<file path="src/rtl/mul8_seq_pkg.sv">
// Shared types and constants for the sequential 8x8 multiplier built on one nibble multiplier.
// Holds the state and step encodings and the per-step shift amounts.
package mul8_seq_pkg;

    localparam int NIBBLE_W = 4;

    typedef enum logic [1:0] {
        IDLE = 2'd0,
        MUL  = 2'd1,
        DONE = 2'd2
    } state_t;

    typedef logic [1:0] step_t;

    localparam step_t STEP0 = 2'd0;
    localparam step_t STEP1 = 2'd1;
    localparam step_t STEP2 = 2'd2;
    localparam step_t STEP3 = 2'd3;

    // Shift per step in units of one nibble: lo*lo, hi*lo, lo*hi, hi*hi.
    localparam int SHIFT_UNITS_STEP0 = 0;
    localparam int SHIFT_UNITS_STEP1 = 1;
    localparam int SHIFT_UNITS_STEP2 = 1;
    localparam int SHIFT_UNITS_STEP3 = 2;

    function automatic int step_shift(input step_t step, input int nibble_w);
        int units;
        case (step)
            STEP0:   units = SHIFT_UNITS_STEP0;
            STEP1:   units = SHIFT_UNITS_STEP1;
            STEP2:   units = SHIFT_UNITS_STEP2;
            default: units = SHIFT_UNITS_STEP3;
        endcase
        return units * nibble_w;
    endfunction

endpackage

</file>
<file path="src/rtl/mul8_seq_ctrl_if.sv">
// Operand/result handshake bundle between a requester, the multiplier and a result consumer.
interface mul8_seq_ctrl_if
    import mul8_seq_pkg::*;
#(
    parameter int N_W = NIBBLE_W
) ();

    logic               in_valid;
    logic               in_ready;
    logic [2*N_W-1:0]   a;
    logic [2*N_W-1:0]   b;
    logic               out_valid;
    logic               out_ready;
    logic [4*N_W-1:0]   product;
    logic               busy;

    modport master (
        output in_valid, a, b, out_ready,
        input  in_ready, out_valid, product, busy
    );

    modport slave (
        input  in_valid, a, b, out_ready,
        output in_ready, out_valid, product, busy
    );

endinterface

</file>
<file path="src/rtl/nibble_mul4.sv">
// Purely combinational N_W x N_W unsigned multiplier, shared across all four partial products.
module nibble_mul4 #(
    parameter int N_W = 4
) (
    input  logic [N_W-1:0]   x,
    input  logic [N_W-1:0]   y,
    output logic [2*N_W-1:0] p
);

    assign p = {{N_W{1'b0}}, x} * {{N_W{1'b0}}, y};

endmodule

</file>
<file path="src/rtl/mul8_seq_ctrl.sv">
// Sequential 8x8 unsigned multiplier: one nibble multiplier reused over four accumulate steps.
// Optional macro MUL8_SEQ_ZERO_SKIP_EN short-circuits operations with a zero operand.
module mul8_seq_ctrl
    import mul8_seq_pkg::*;
#(
    parameter int N_W = NIBBLE_W
) (
    input logic            clk,
    input logic            rst,
    mul8_seq_ctrl_if.slave bus
);

    localparam int OP_W   = 2 * N_W;
    localparam int PROD_W = 4 * N_W;

    state_t            state, state_nxt;
    step_t             step, step_nxt;
    logic [OP_W-1:0]   a_r, a_nxt;
    logic [OP_W-1:0]   b_r, b_nxt;
    logic [PROD_W-1:0] acc, acc_nxt;
    logic [PROD_W-1:0] product_r, product_nxt;

    logic [N_W-1:0]    nib_a, nib_b;
    logic [OP_W-1:0]   pp;
    logic [PROD_W-1:0] pp_shifted;
    logic [PROD_W-1:0] acc_sum;
    logic              in_ready;
    logic              accept;

`ifdef MUL8_SEQ_ZERO_SKIP_EN
    // A zero-operand job parks in MUL for one cycle without computing, so busy stays low.
    logic skip_r, skip_nxt;
    logic operand_zero;

    assign operand_zero = (bus.a == '0) || (bus.b == '0);
`endif

    assign in_ready = (state == IDLE) || ((state == DONE) && bus.out_ready);
    assign accept   = bus.in_valid && in_ready;

    // step[0] picks the multiplicand nibble, step[1] the multiplier nibble.
    assign nib_a = step[0] ? a_r[OP_W-1:N_W] : a_r[N_W-1:0];
    assign nib_b = step[1] ? b_r[OP_W-1:N_W] : b_r[N_W-1:0];

    nibble_mul4 #(
        .N_W(N_W)
    ) u_nibble_mul4 (
        .x(nib_a),
        .y(nib_b),
        .p(pp)
    );

    assign pp_shifted = {{OP_W{1'b0}}, pp} << step_shift(step, N_W);
    assign acc_sum    = acc + pp_shifted;

    always_comb begin
        state_nxt   = state;
        step_nxt    = step;
        a_nxt       = a_r;
        b_nxt       = b_r;
        acc_nxt     = acc;
        product_nxt = product_r;
`ifdef MUL8_SEQ_ZERO_SKIP_EN
        skip_nxt    = skip_r;
`endif

        case (state)
            IDLE: begin
                state_nxt = IDLE;
            end
            MUL: begin
`ifdef MUL8_SEQ_ZERO_SKIP_EN
                if (skip_r) begin
                    state_nxt   = DONE;
                    product_nxt = '0;
                    skip_nxt    = 1'b0;
                end else
`endif
                begin
                    acc_nxt  = acc_sum;
                    step_nxt = step + 2'd1;
                    if (step == STEP3) begin
                        state_nxt   = DONE;
                        product_nxt = acc_sum;
                    end
                end
            end
            DONE: begin
                if (bus.out_ready) begin
                    state_nxt = IDLE;
                end
            end
            default: begin
                state_nxt = IDLE;
            end
        endcase

        // Acceptance overrides the per-state decision, which makes DONE retire-and-accept work.
        if (accept) begin
            a_nxt     = bus.a;
            b_nxt     = bus.b;
            acc_nxt   = '0;
            step_nxt  = STEP0;
            state_nxt = MUL;
`ifdef MUL8_SEQ_ZERO_SKIP_EN
            skip_nxt  = operand_zero;
`endif
        end
    end

    always_ff @(posedge clk or posedge rst) begin
        if (rst) begin
            state     <= IDLE;
            step      <= STEP0;
            a_r       <= '0;
            b_r       <= '0;
            acc       <= '0;
            product_r <= '0;
        end else begin
            state     <= state_nxt;
            step      <= step_nxt;
            a_r       <= a_nxt;
            b_r       <= b_nxt;
            acc       <= acc_nxt;
            product_r <= product_nxt;
        end
    end

`ifdef MUL8_SEQ_ZERO_SKIP_EN
    always_ff @(posedge clk or posedge rst) begin
        if (rst) begin
            skip_r <= 1'b0;
        end else begin
            skip_r <= skip_nxt;
        end
    end

    assign bus.busy = (state == MUL) && !skip_r;
`else
    assign bus.busy = (state == MUL);
`endif

    assign bus.in_ready  = in_ready;
    assign bus.out_valid = (state == DONE);
    assign bus.product   = product_r;

endmodule

</file>
<file path="src/flat_wrapper.sv">
// flat-port wrapper written by rule: the top's interface ports become plain ports
module mul8_seq_ctrl_flat import mul8_seq_pkg::*;
#(
    parameter int N_W = NIBBLE_W
)
  (clk, rst, bus_in_valid, bus_a, bus_b, bus_out_ready, bus_in_ready, bus_out_valid, bus_product, bus_busy);
  mul8_seq_ctrl_if #(.N_W(N_W)) bus_i ();
  input logic clk;
  input logic rst;
  input wire logic [$bits(bus_i.in_valid)-1:0] bus_in_valid;
  input wire logic [$bits(bus_i.a)-1:0] bus_a;
  input wire logic [$bits(bus_i.b)-1:0] bus_b;
  input wire logic [$bits(bus_i.out_ready)-1:0] bus_out_ready;
  output wire logic [$bits(bus_i.in_ready)-1:0] bus_in_ready;
  output wire logic [$bits(bus_i.out_valid)-1:0] bus_out_valid;
  output wire logic [$bits(bus_i.product)-1:0] bus_product;
  output wire logic [$bits(bus_i.busy)-1:0] bus_busy;
  assign bus_i.in_valid = bus_in_valid;
  assign bus_i.a = bus_a;
  assign bus_i.b = bus_b;
  assign bus_i.out_ready = bus_out_ready;
  assign bus_in_ready = bus_i.in_ready;
  assign bus_out_valid = bus_i.out_valid;
  assign bus_product = bus_i.product;
  assign bus_busy = bus_i.busy;
  mul8_seq_ctrl #(.N_W(N_W)) u_core (.clk(clk), .rst(rst), .bus(bus_i));
endmodule
</file>
<file path="config.mk">
export PLATFORM = ihp-sg13g2
export DESIGN_NAME = mul8_seq_ctrl_flat
export DESIGN_NICKNAME = d
export VERILOG_FILES = /design/src/rtl/mul8_seq_pkg.sv /design/src/rtl/mul8_seq_ctrl_if.sv /design/src/rtl/nibble_mul4.sv /design/src/rtl/mul8_seq_ctrl.sv /design/src/flat_wrapper.sv
export SDC_FILE = /design/constraint.sdc
export NUM_CORES = 1
export LEC_CHECK = 0
export BUFFER_PORTS_ARGS = -buffer_cell sg13g2_buf_2
export CAP_MARGIN = 20
export CORE_ASPECT_RATIO = 0.8
export CORE_UTILIZATION = 35
export DETAILED_ROUTE_END_ITERATION = 7
export HOLD_SLACK_MARGIN = 0.02
export SETUP_SLACK_MARGIN = 0.02
export SYNTH_ARGS = -nofsm -noshare
export SYNTH_HDL_FRONTEND = slang
export SYNTH_SLANG_ARGS = --single-unit
</file>
<file path="constraint.sdc">
create_clock -name clk -period 4 [get_ports clk]
set_clock_uncertainty 0.1 [all_clocks]
set_input_delay 0.4 -clock clk [delete_from_list [all_inputs] [get_ports clk]]
set_output_delay 0.4 -clock clk [all_outputs]
set_load 0.01 [all_outputs]
</file>
==> results of run 1 <==
[timing repair]
item	CTS	global route
gates resized for setup	0	0
setup buffers	0	1
hold buffers	0	0
endpoints found under the setup margin	0	2
[routing by layer]
layer	part of all wire	wire, µm	up-vias
Metal5	0.0023	33	-
Metal4	0.032	461	3
Metal3	0.45	6490	100
Metal2	0.52	7450	1778
Metal1	-	-	1968
[state kept, by name (all words and copies together), names as in the netlist]
| signal | count |
|---|---|
| u_core.bus.product | 16 |
| u_core.b_r | 8 |
| u_core.step | 2 |
| u_core.a_r | 8 |
| u_core.acc | 16 |
| u_core.state | 2 |
[cell usage in the layout, fill, tap and decap left out, types with 2 or more instances in the layout]
| cell | count |
|---|---|
| nand2_1 | 62 |
| o21ai_1 | 55 |
| dfrbpq_1 | 52 |
| buf_2 | 39 |
| buf_1 | 37 |
| nor2_1 | 36 |
| a21oi_1 | 30 |
| mux2_1 | 29 |
| xnor2_1 | 26 |
| nand3_1 | 23 |
| inv_1 | 20 |
| a21o_1 | 19 |
| and2_1 | 16 |
| nor3_1 | 15 |
| nand2b_1 | 12 |
| xor2_1 | 11 |
| a22oi_1 | 11 |
| a221oi_1 | 11 |
| nor4_1 | 10 |
| buf_8 | 9 |
| nor2b_1 | 8 |
| and3_1 | 6 |
| nor4_2 | 5 |
| or2_1 | 5 |
| nand3b_1 | 4 |
| nand4_1 | 4 |
| mux2_2 | 3 |
| or3_1 | 3 |
| nand2_2 | 3 |
| and4_1 | 2 |
| a21oi_2 | 2 |
[critical path, delay by kind of cell (launching register included)]
family                 cells  cell delay, ps
flip-flops                 1             280
XOR/XNOR                   2             420
AO/OA/AOI/OAI              8            1200
multiplexers               1             250
buffers and inverters      1             140
AND/OR/NAND/NOR            7            1150
[Yosys cell counts, drive strengths merged, types with 15 or more instances]
cell	count	area share
nand2	65	0.065
o21ai	55	0.067
dfrbpq	52	0.34
buf	39	0.054
nor2	37	0.036
a21oi	32	0.040
mux2	32	0.079
xnor2	26	0.051
nand3	23	0.028
a21o	19	0.032
and2	16	0.019
inv	16	0.012
nor3	16	0.020
nor4	15	0.029
[through the flow]
stage	worst slack, ps	instances	hold WS, ps	cell area [µm²]	utilization
floorplan	1030	523	176	7460	-
global placement	455	559	172	7670	0.367
detailed placement	348	559	177	7670	0.367
CTS	321	572	186	7910	0.378
global route	30.8	573	205	7920	0.379
finish	339	573	181	7920	0.379
[logic make-up (layout without fill, tap and decap cells)]
| logic type | after synthesis | after routing | share of synthesized area |
|---|---|---|---|
| compound gates | 128 | 128 | 0.177 |
| buf+inv | 55 | 105 | 0.0652 |
| flops | 52 | 52 | 0.342 |
| xor+xnor | 37 | 37 | 0.0720 |
| mux | 32 | 32 | 0.0786 |
| simple gates | 219 | 219 | 0.266 |
[worst min-delay path by stage]
| stage | slack (ps) | from | cells after the start | end |
|---|---|---|---|---|
| global route | 210 | u_core.bus.product[11] | 2 | u_core.bus.product[11] |
| CTS | 190 | u_core.bus.product[14] | 2 | u_core.bus.product[14] |
| finish | 180 | u_core.bus.product[12] | 2 | u_core.bus.product[12] |
| detailed placement | 180 | u_core.bus.product[12] | 2 | u_core.bus.product[12] |
| global placement | 170 | u_core.bus.product[11] | 2 | u_core.bus.product[11] |
| floorplan | 180 | u_core.acc[5] | 2 | u_core.acc[5] |
[area by class of cell]
class	count	area share
clock buffers	9	0.0268
clock inverters	4	0.00275
inverters	16	0.0110
multi-input cells	416	0.559
flip-flops and latches	52	0.322
repair buffers	76	0.0786
==> impl_metrics.ini, run 1 <==
[outcome]
status = finished clean

[logic_synthesis]
synth_top_flop_cell = dfrbpq_1
synth_nets = 543
synth-seq-cells = 52
synth_seq_area_share = 0.342
synth.cell_area_mm2 = 0.00746
avgSynthCellArea_um2 = 14.3
ys_warn_count = 1
synth_cell_types = 37
postSynthCellCount = 523

[sta]
maxSlewHeadroom = 0.838
worst_pin_slew_ps = 406
tns_ps = 0
setup_viol = 0
finalHoldViolCount = 0
drv_slew = 0
min_period_ps = 3660
max_freq_mhz = 273
rsz0062_at_grt = no
post-route-period-util = 0.915
drv_fanout = 0

[final_layout]
final_layout_size_suffix_gt1_frac = 0.113
final_nets = 591
multi_input_area_mm2 = 0.00443
fill_cells = 1328
register_area_mm2 = 0.00255
n_antenna_cell = 0
areaGrowthSynthToFinish_pct = 6.13

[global_routing]
use_metal2 = 0.152
grt_most_used_layer = Metal2
grtUsagemetal4 = 0
first_global_vias = 3882
grt_util_metal3 = 0.0998
grt_max_degree = 9
antenna_found_initial = 0
grt_usage = 0.0615
grt_pass1_wl_mm = 24.0
grt_overflow_total = 0

[die]
taps = 0
ios = 39
dieArea_mm2 = 0.0328
core-area_mm2 = 0.0209
initial_utilization = 0.357
die_y_um = 166
rows = 34
die_w_um = 198

[setup_path]
cp-endpoint = u_core.bus.product[14]
regToRegSetupSlack_ps = 340
path_common_cell = a21oi_1
timing.rr.start = u_core.step[0]
critical_path_arrival_ps = 3610
r2r-end = u_core.bus.product[14]
cp-startpoint = u_core.step[0]
crit_chain = mux2_2 > buf_1 > nand2_1 > xor2_1 > nand3_1 > a21oi_1 > a21oi_1 > a22oi_1 > nor4_2 > or3_1 > a221oi_1 > nor2_1 > a221oi_1 > nand3_1 > a21oi_1 > a22oi_1 > nor3_2 > xor2_1 > o21ai_1
crit_required_ps = 3950
crit_type = reg2reg
start_kind = flip-flop
cpPeakStageDelay_ps = 280
crit_path_end_kind = flip-flop
crit_slowest_cell = dfrbpq_1
crit_path_max_fanout = 8
reg2regPathDepth = 19

[route]
ant_nets = 0
routed_via_density = 6.72
drtPass1Iterations = 4
route.detailed.drc = 0
wl_per_cell_um = 25.2
num_vias = 3849
routed_wl_mm = 14.4
first_iter_violations = 245

[clocking]
cts.htree.levels = 3
cts_tree = built
ctsRootBufferMaster = buf_8
clock_path_buffers = 2
cts.sinks = 52
clock_latency_ps = 180
cts-buffers-inserted = 9
path_clk_slew_ps = 30

[worst_hold_path]
min-delay-path-class = reg2reg

[run]
cap_violations = 0

[place]
hpwl_mm = 11.4
port_buffers = 38
place_congestion = 0.507
Power of run 1 is left out: the tool's default activity adds up to more than one toggle a clock period on the data nets, which glitch-free logic cannot reach.
==> inputs of run 2 (changes only) <==
--- a/config.mk
+++ b/config.mk
@@ -5,7 +5,7 @@
 export SDC_FILE = /design/constraint.sdc
 export NUM_CORES = 1
 export LEC_CHECK = 0
-export BUFFER_PORTS_ARGS = -buffer_cell sg13g2_buf_2
+export BUFFER_PORTS_ARGS = -buffer_cell sg13g2_buf_4
 export CAP_MARGIN = 20
 export CORE_ASPECT_RATIO = 0.8
 export CORE_UTILIZATION = 35
==> run 2 against run 1 <==
Net effect:
- final cell count is 0.35% lower
- routed wire length is 2.6% higher
- setup slack better by 110 ps
- sequential share of layout area is 0.76 points lower
- clock-buffer cell count stayed put
- via count is 1.2% lower
- final area is 2.4% higher
- die area stayed put
- non-clock buffer count is 2 lower
- largest cell class unchanged
==> impl_metrics.ini, run 2 (synthesized netlist as in run 1, its figures left out) <==
[outcome]
status = finished clean

[worst_hold_path]
whs_endpoint = u_core.bus.product[12]
worstHoldPathCells = 2
min_from = u_core.bus.product[12]
min-delay-path-class = reg2reg

[sta]
finalHoldViolCount = 0
post-route-period-util = 0.887
min_period_ps = 3550
setup_viol = 0
tns_ps = 0
max_freq_mhz = 282
maxSlewHeadroom = 0.821
drv_slew = 0
worst_pin_slew_ps = 448
drv_fanout = 0
rsz0062_at_grt = no

[die]
ios = 39
die_w_um = 198
die_y_um = 166
core-area_mm2 = 0.0209
rows = 34
dieArea_mm2 = 0.0328
initial_utilization = 0.357
taps = 0

[route]
first_iter_violations = 188
routed_wl_mm = 14.8
route.detailed.drc = 0
wl_per_cell_um = 25.9
num_vias = 3802
routed_via_density = 6.66
ant_nets = 0
drtPass1Iterations = 4

[place]
port_buffers = 38
dp_cells = 558
place_congestion = 0.491
hpwl_mm = 11.9

[clocking]
clock_path_buffers = 2
cts.sinks = 52
cts-buffers-inserted = 9
path_clk_slew_ps = 30
cts_tree = built
ctsRootBufferMaster = buf_8
cts_hold_buf = 0
ctsResizeCount = 0
cts_setup_buffers = 0
cts.htree.levels = 3
clock_latency_ps = 180

[final_layout]
n_antenna_cell = 0
final_nets = 589
final_cells = 571
register_area_mm2 = 0.00255
mostFrequentLayoutCell = nand2_1
multi_input_area_mm2 = 0.00443
areaGrowthSynthToFinish_pct = 8.68
final_layout_size_suffix_gt1_frac = 0.112
fill_cells = 1327
mostFrequentLayoutCells = nand2_1, o21ai_1, dfrbpq_1

[setup_path]
r2r-end = u_core.acc[13]
timing.rr.start = u_core.step[0]
start_kind = flip-flop
crit_type = reg2reg
reg2regPathDepth = 19
crit_required_ps = 3960
crit_path_end_kind = flip-flop
regToRegSetupSlack_ps = 450
critical_path_arrival_ps = 3510
crit_path_max_fanout = 8

[global_routing]
grt_max_degree = 9
grt_pass1_wl_mm = 24.5
first_global_vias = 3979
grt_usage = 0.0633
antenna_found_initial = 0
grt_overflow_total = 0

[run]
cap_violations = 0
## run 2: stage by stage
stage	hold WS, ps	util	worst slack [ps]	area (µm²)
after detailed placement	181	0.376	483	7870
after floorplan	176	-	1030	7460
after CTS	191	0.388	452	8110
after global placement	177	0.376	529	7870
after global routing	209	0.388	143	8110
final	186	0.388	453	8110
## run 2: layout make-up
class / count / share of cell area
Multi-Input combinational cell: 416 / 0.546
Inverter: 16 / 0.0107
Sequential cell: 52 / 0.314
Timing Repair Buffer: 74 / 0.100
Clock inverter: 4 / 0.00269
Clock buffer: 9 / 0.0262
## run 2: worst max path at each step
stage / startpoint / cells past startpoint / slack (ps) / endpoint
after floorplan: u_core.step[0] / 21 / 1030 / u_core.acc[13]
after CTS: u_core.step[0] / 19 / 450 / u_core.acc[13]
after detailed placement: u_core.step[0] / 19 / 480 / u_core.acc[13]
after global routing: u_core.step[0] / 19 / 140 / u_core.acc[13]
after global placement: u_core.step[0] / 19 / 530 / u_core.acc[13]
final: u_core.step[0] / 19 / 450 / u_core.acc[13]
## run 2: critical path, cell delays in order (launching register included)
cell and delay [ps]:
dfrbpq_1 230, mux2_2 240, buf_1 170, nand4_1 100, a21oi_1 100, nor4_2 180, xnor2_1 150, xnor2_1 260
a22oi_1 220, nor4_2 190, or3_1 150, a221oi_1 100, or2_2 180, a221oi_1 190, nor4_2 110, a221oi_1 270
nor2_2 130, xnor2_1 160, o21ai_1 120, mux2_1 110
## run 2: per-layer routing
metal / wire length [µm] / up-vias / part of all wire / global-route usage
Metal1: - / 1956 / - / -
Metal2: 7380 / 1744 / 0.50 / 0.152
Metal3: 6750 / 100 / 0.46 / 0.105
Metal4: 671 / 2 / 0.045 / 0.00266
Metal5: 10 / - / 0.00068 / 0
Power of run 2 is left out for the same reason.
==> inputs of run 3 (changes only) <==
==> constraint.sdc (replaced) <==
create_clock -name clk -period 3.4 [get_ports clk]
set_clock_uncertainty 0.1 [all_clocks]
set_input_delay 0.34 -clock clk [delete_from_list [all_inputs] [get_ports clk]]
set_output_delay 0.34 -clock clk [all_outputs]
set_load 0.01 [all_outputs]
==> run 3 against run 2 <==
Net effect:
- die area unchanged
- sequential cell count unchanged
- via count rose by 9.3%
- non-clock buffer count grew 54
- global-route usage barely moved
- fmax up 5.9%
==> impl_metrics.ini, run 3 (synthesized netlist as in run 1, its figures left out) <==
[outcome]
status = finished clean

[global_routing]
grt_pass1_wl_mm = 24.5
antenna_found_initial = 0
grt_overflow_total = 0
grt_usage = 0.0637
first_global_vias = 4009
grt_max_degree = 9

[die]
rows = 34
die_w_um = 198
die_y_um = 166
initial_utilization = 0.357
taps = 0
dieArea_mm2 = 0.0328
ios = 39
core-area_mm2 = 0.0209

[final_layout]
final_layout_size_suffix_gt1_frac = 0.142
mostFrequentLayoutCell = buf_1
utilization = 0.410
fill_cells = 1314
final_cells = 625
mostFrequentLayoutCells = buf_1, nand2_1, o21ai_1
areaGrowthSynthToFinish_pct = 14.8
final_nets = 643
n_antenna_cell = 0

[clocking]
clock_path_buffers = 2
cts-buffers-inserted = 9
ctsRootBufferMaster = buf_8
cts.htree.levels = 3
cts_tree = built
clock_latency_ps = 180
path_clk_slew_ps = 40
cts_hold_buf = 0
cts.sinks = 52

[route]
ant_nets = 0
drtPass1Iterations = 4
first_iter_violations = 346
route.detailed.drc = 0
routed_wl_mm = 16.0
wl_per_cell_um = 25.6
num_vias = 4157
routed_via_density = 6.65

[setup_path]
crit_path_max_fanout = 7
timing.rr.start = u_core.step[1]
crit_required_ps = 3360
crit_type = reg2reg
r2r-end = u_core.bus.product[14]
critical_path_arrival_ps = 3310
reg2regPathDepth = 22
regToRegSetupSlack_ps = 50
start_kind = flip-flop
crit_path_end_kind = flip-flop

[worst_hold_path]
min-delay-path-class = reg2reg
min_from = u_core.bus.product[12]
whs_endpoint = u_core.bus.product[12]
worstHoldPathCells = 2

[sta]
worst_pin_slew_ps = 417
layout_setup_ws_ps = 50.4
maxSlewHeadroom = 0.834
drv_fanout = 0
setup_viol = 0
finalHoldViolCount = 0
rsz0062_at_grt = yes
drv_slew = 0
min_period_ps = 3350
post-route-period-util = 0.985
max_freq_mhz = 299

[place]
place_congestion = 0.500
hpwl_mm = 11.8
dp_cells = 574
pre_cts_ws_ps = 42.2
port_buffers = 38

[run]
cap_violations = 0
[run 3: final cells by class]
type                    count  area, µm²  share of cell area
clock buffers               9        212              0.0248
clock inverters             4       21.8             0.00254
inverters                  16       87.1              0.0102
multi-input cells         416       4470               0.521
flip-flops and latches     52       2550               0.298
repair buffers            128       1230               0.143
[run 3: timing repair]
item / CTS / global route
pin swaps: 2 / 28
resized for setup: 0 / 20
setup buffers: 2 / 36
setup endpoints to repair: 1 / 13
[run 3: how the worst max path moves through the flow]
stage	from	to	slack (ps)	depth (start not counted)
after floorplan	u_core.step[0]	u_core.acc[13]	430	21
after global placement	u_core.step[0]	u_core.bus.product[14]	120	18
after detailed placement	u_core.step[1]	u_core.bus.product[14]	40	21
after CTS	u_core.step[1]	u_core.acc[15]	40	19
after global routing	u_core.step[1]	u_core.acc[15]	-160	21
final	u_core.step[1]	u_core.bus.product[14]	50	22
[run 3: metrics by stage]
stage | TNS [ps] | hold slack [ps] | instance area (µm²)
final | 0 | 186 | 8560
after global routing | -944 | 207 | 8560
after CTS | 0 | 190 | 8240
after detailed placement | 0 | 180 | 7990
after global placement | 0 | 177 | 7990
after floorplan | 0 | 176 | 7460
[run 3: worst max-delay path: stages (launching register included)]
cell,delay (ps)
dfrbpq_2,220
mux2_2,190
buf_2,110
nand2_2,80
xnor2_1,120
xor2_1,120
buf_1,100
o21ai_1,170
buf_1,130
nand3_1,130
nand2_1,100
buf_1,100
nand3_1,90
a22oi_1,280
buf_2,170
nor3_1,50
a221oi_1,210
nand3_1,180
a21oi_1,120
a22oi_1,120
nor3_2,140
xor2_1,130
o21ai_1,60
[run 3: metal layers]
layer	global-route usage	vias to the layer above	routed length (µm)
Metal1	-	2067	-
Metal2	0.152	1932	7660
Metal3	0.107	156	7370
Metal4	0.00126	2	943
Metal5	0	-	4
Power of run 3 is left out for the same reason.
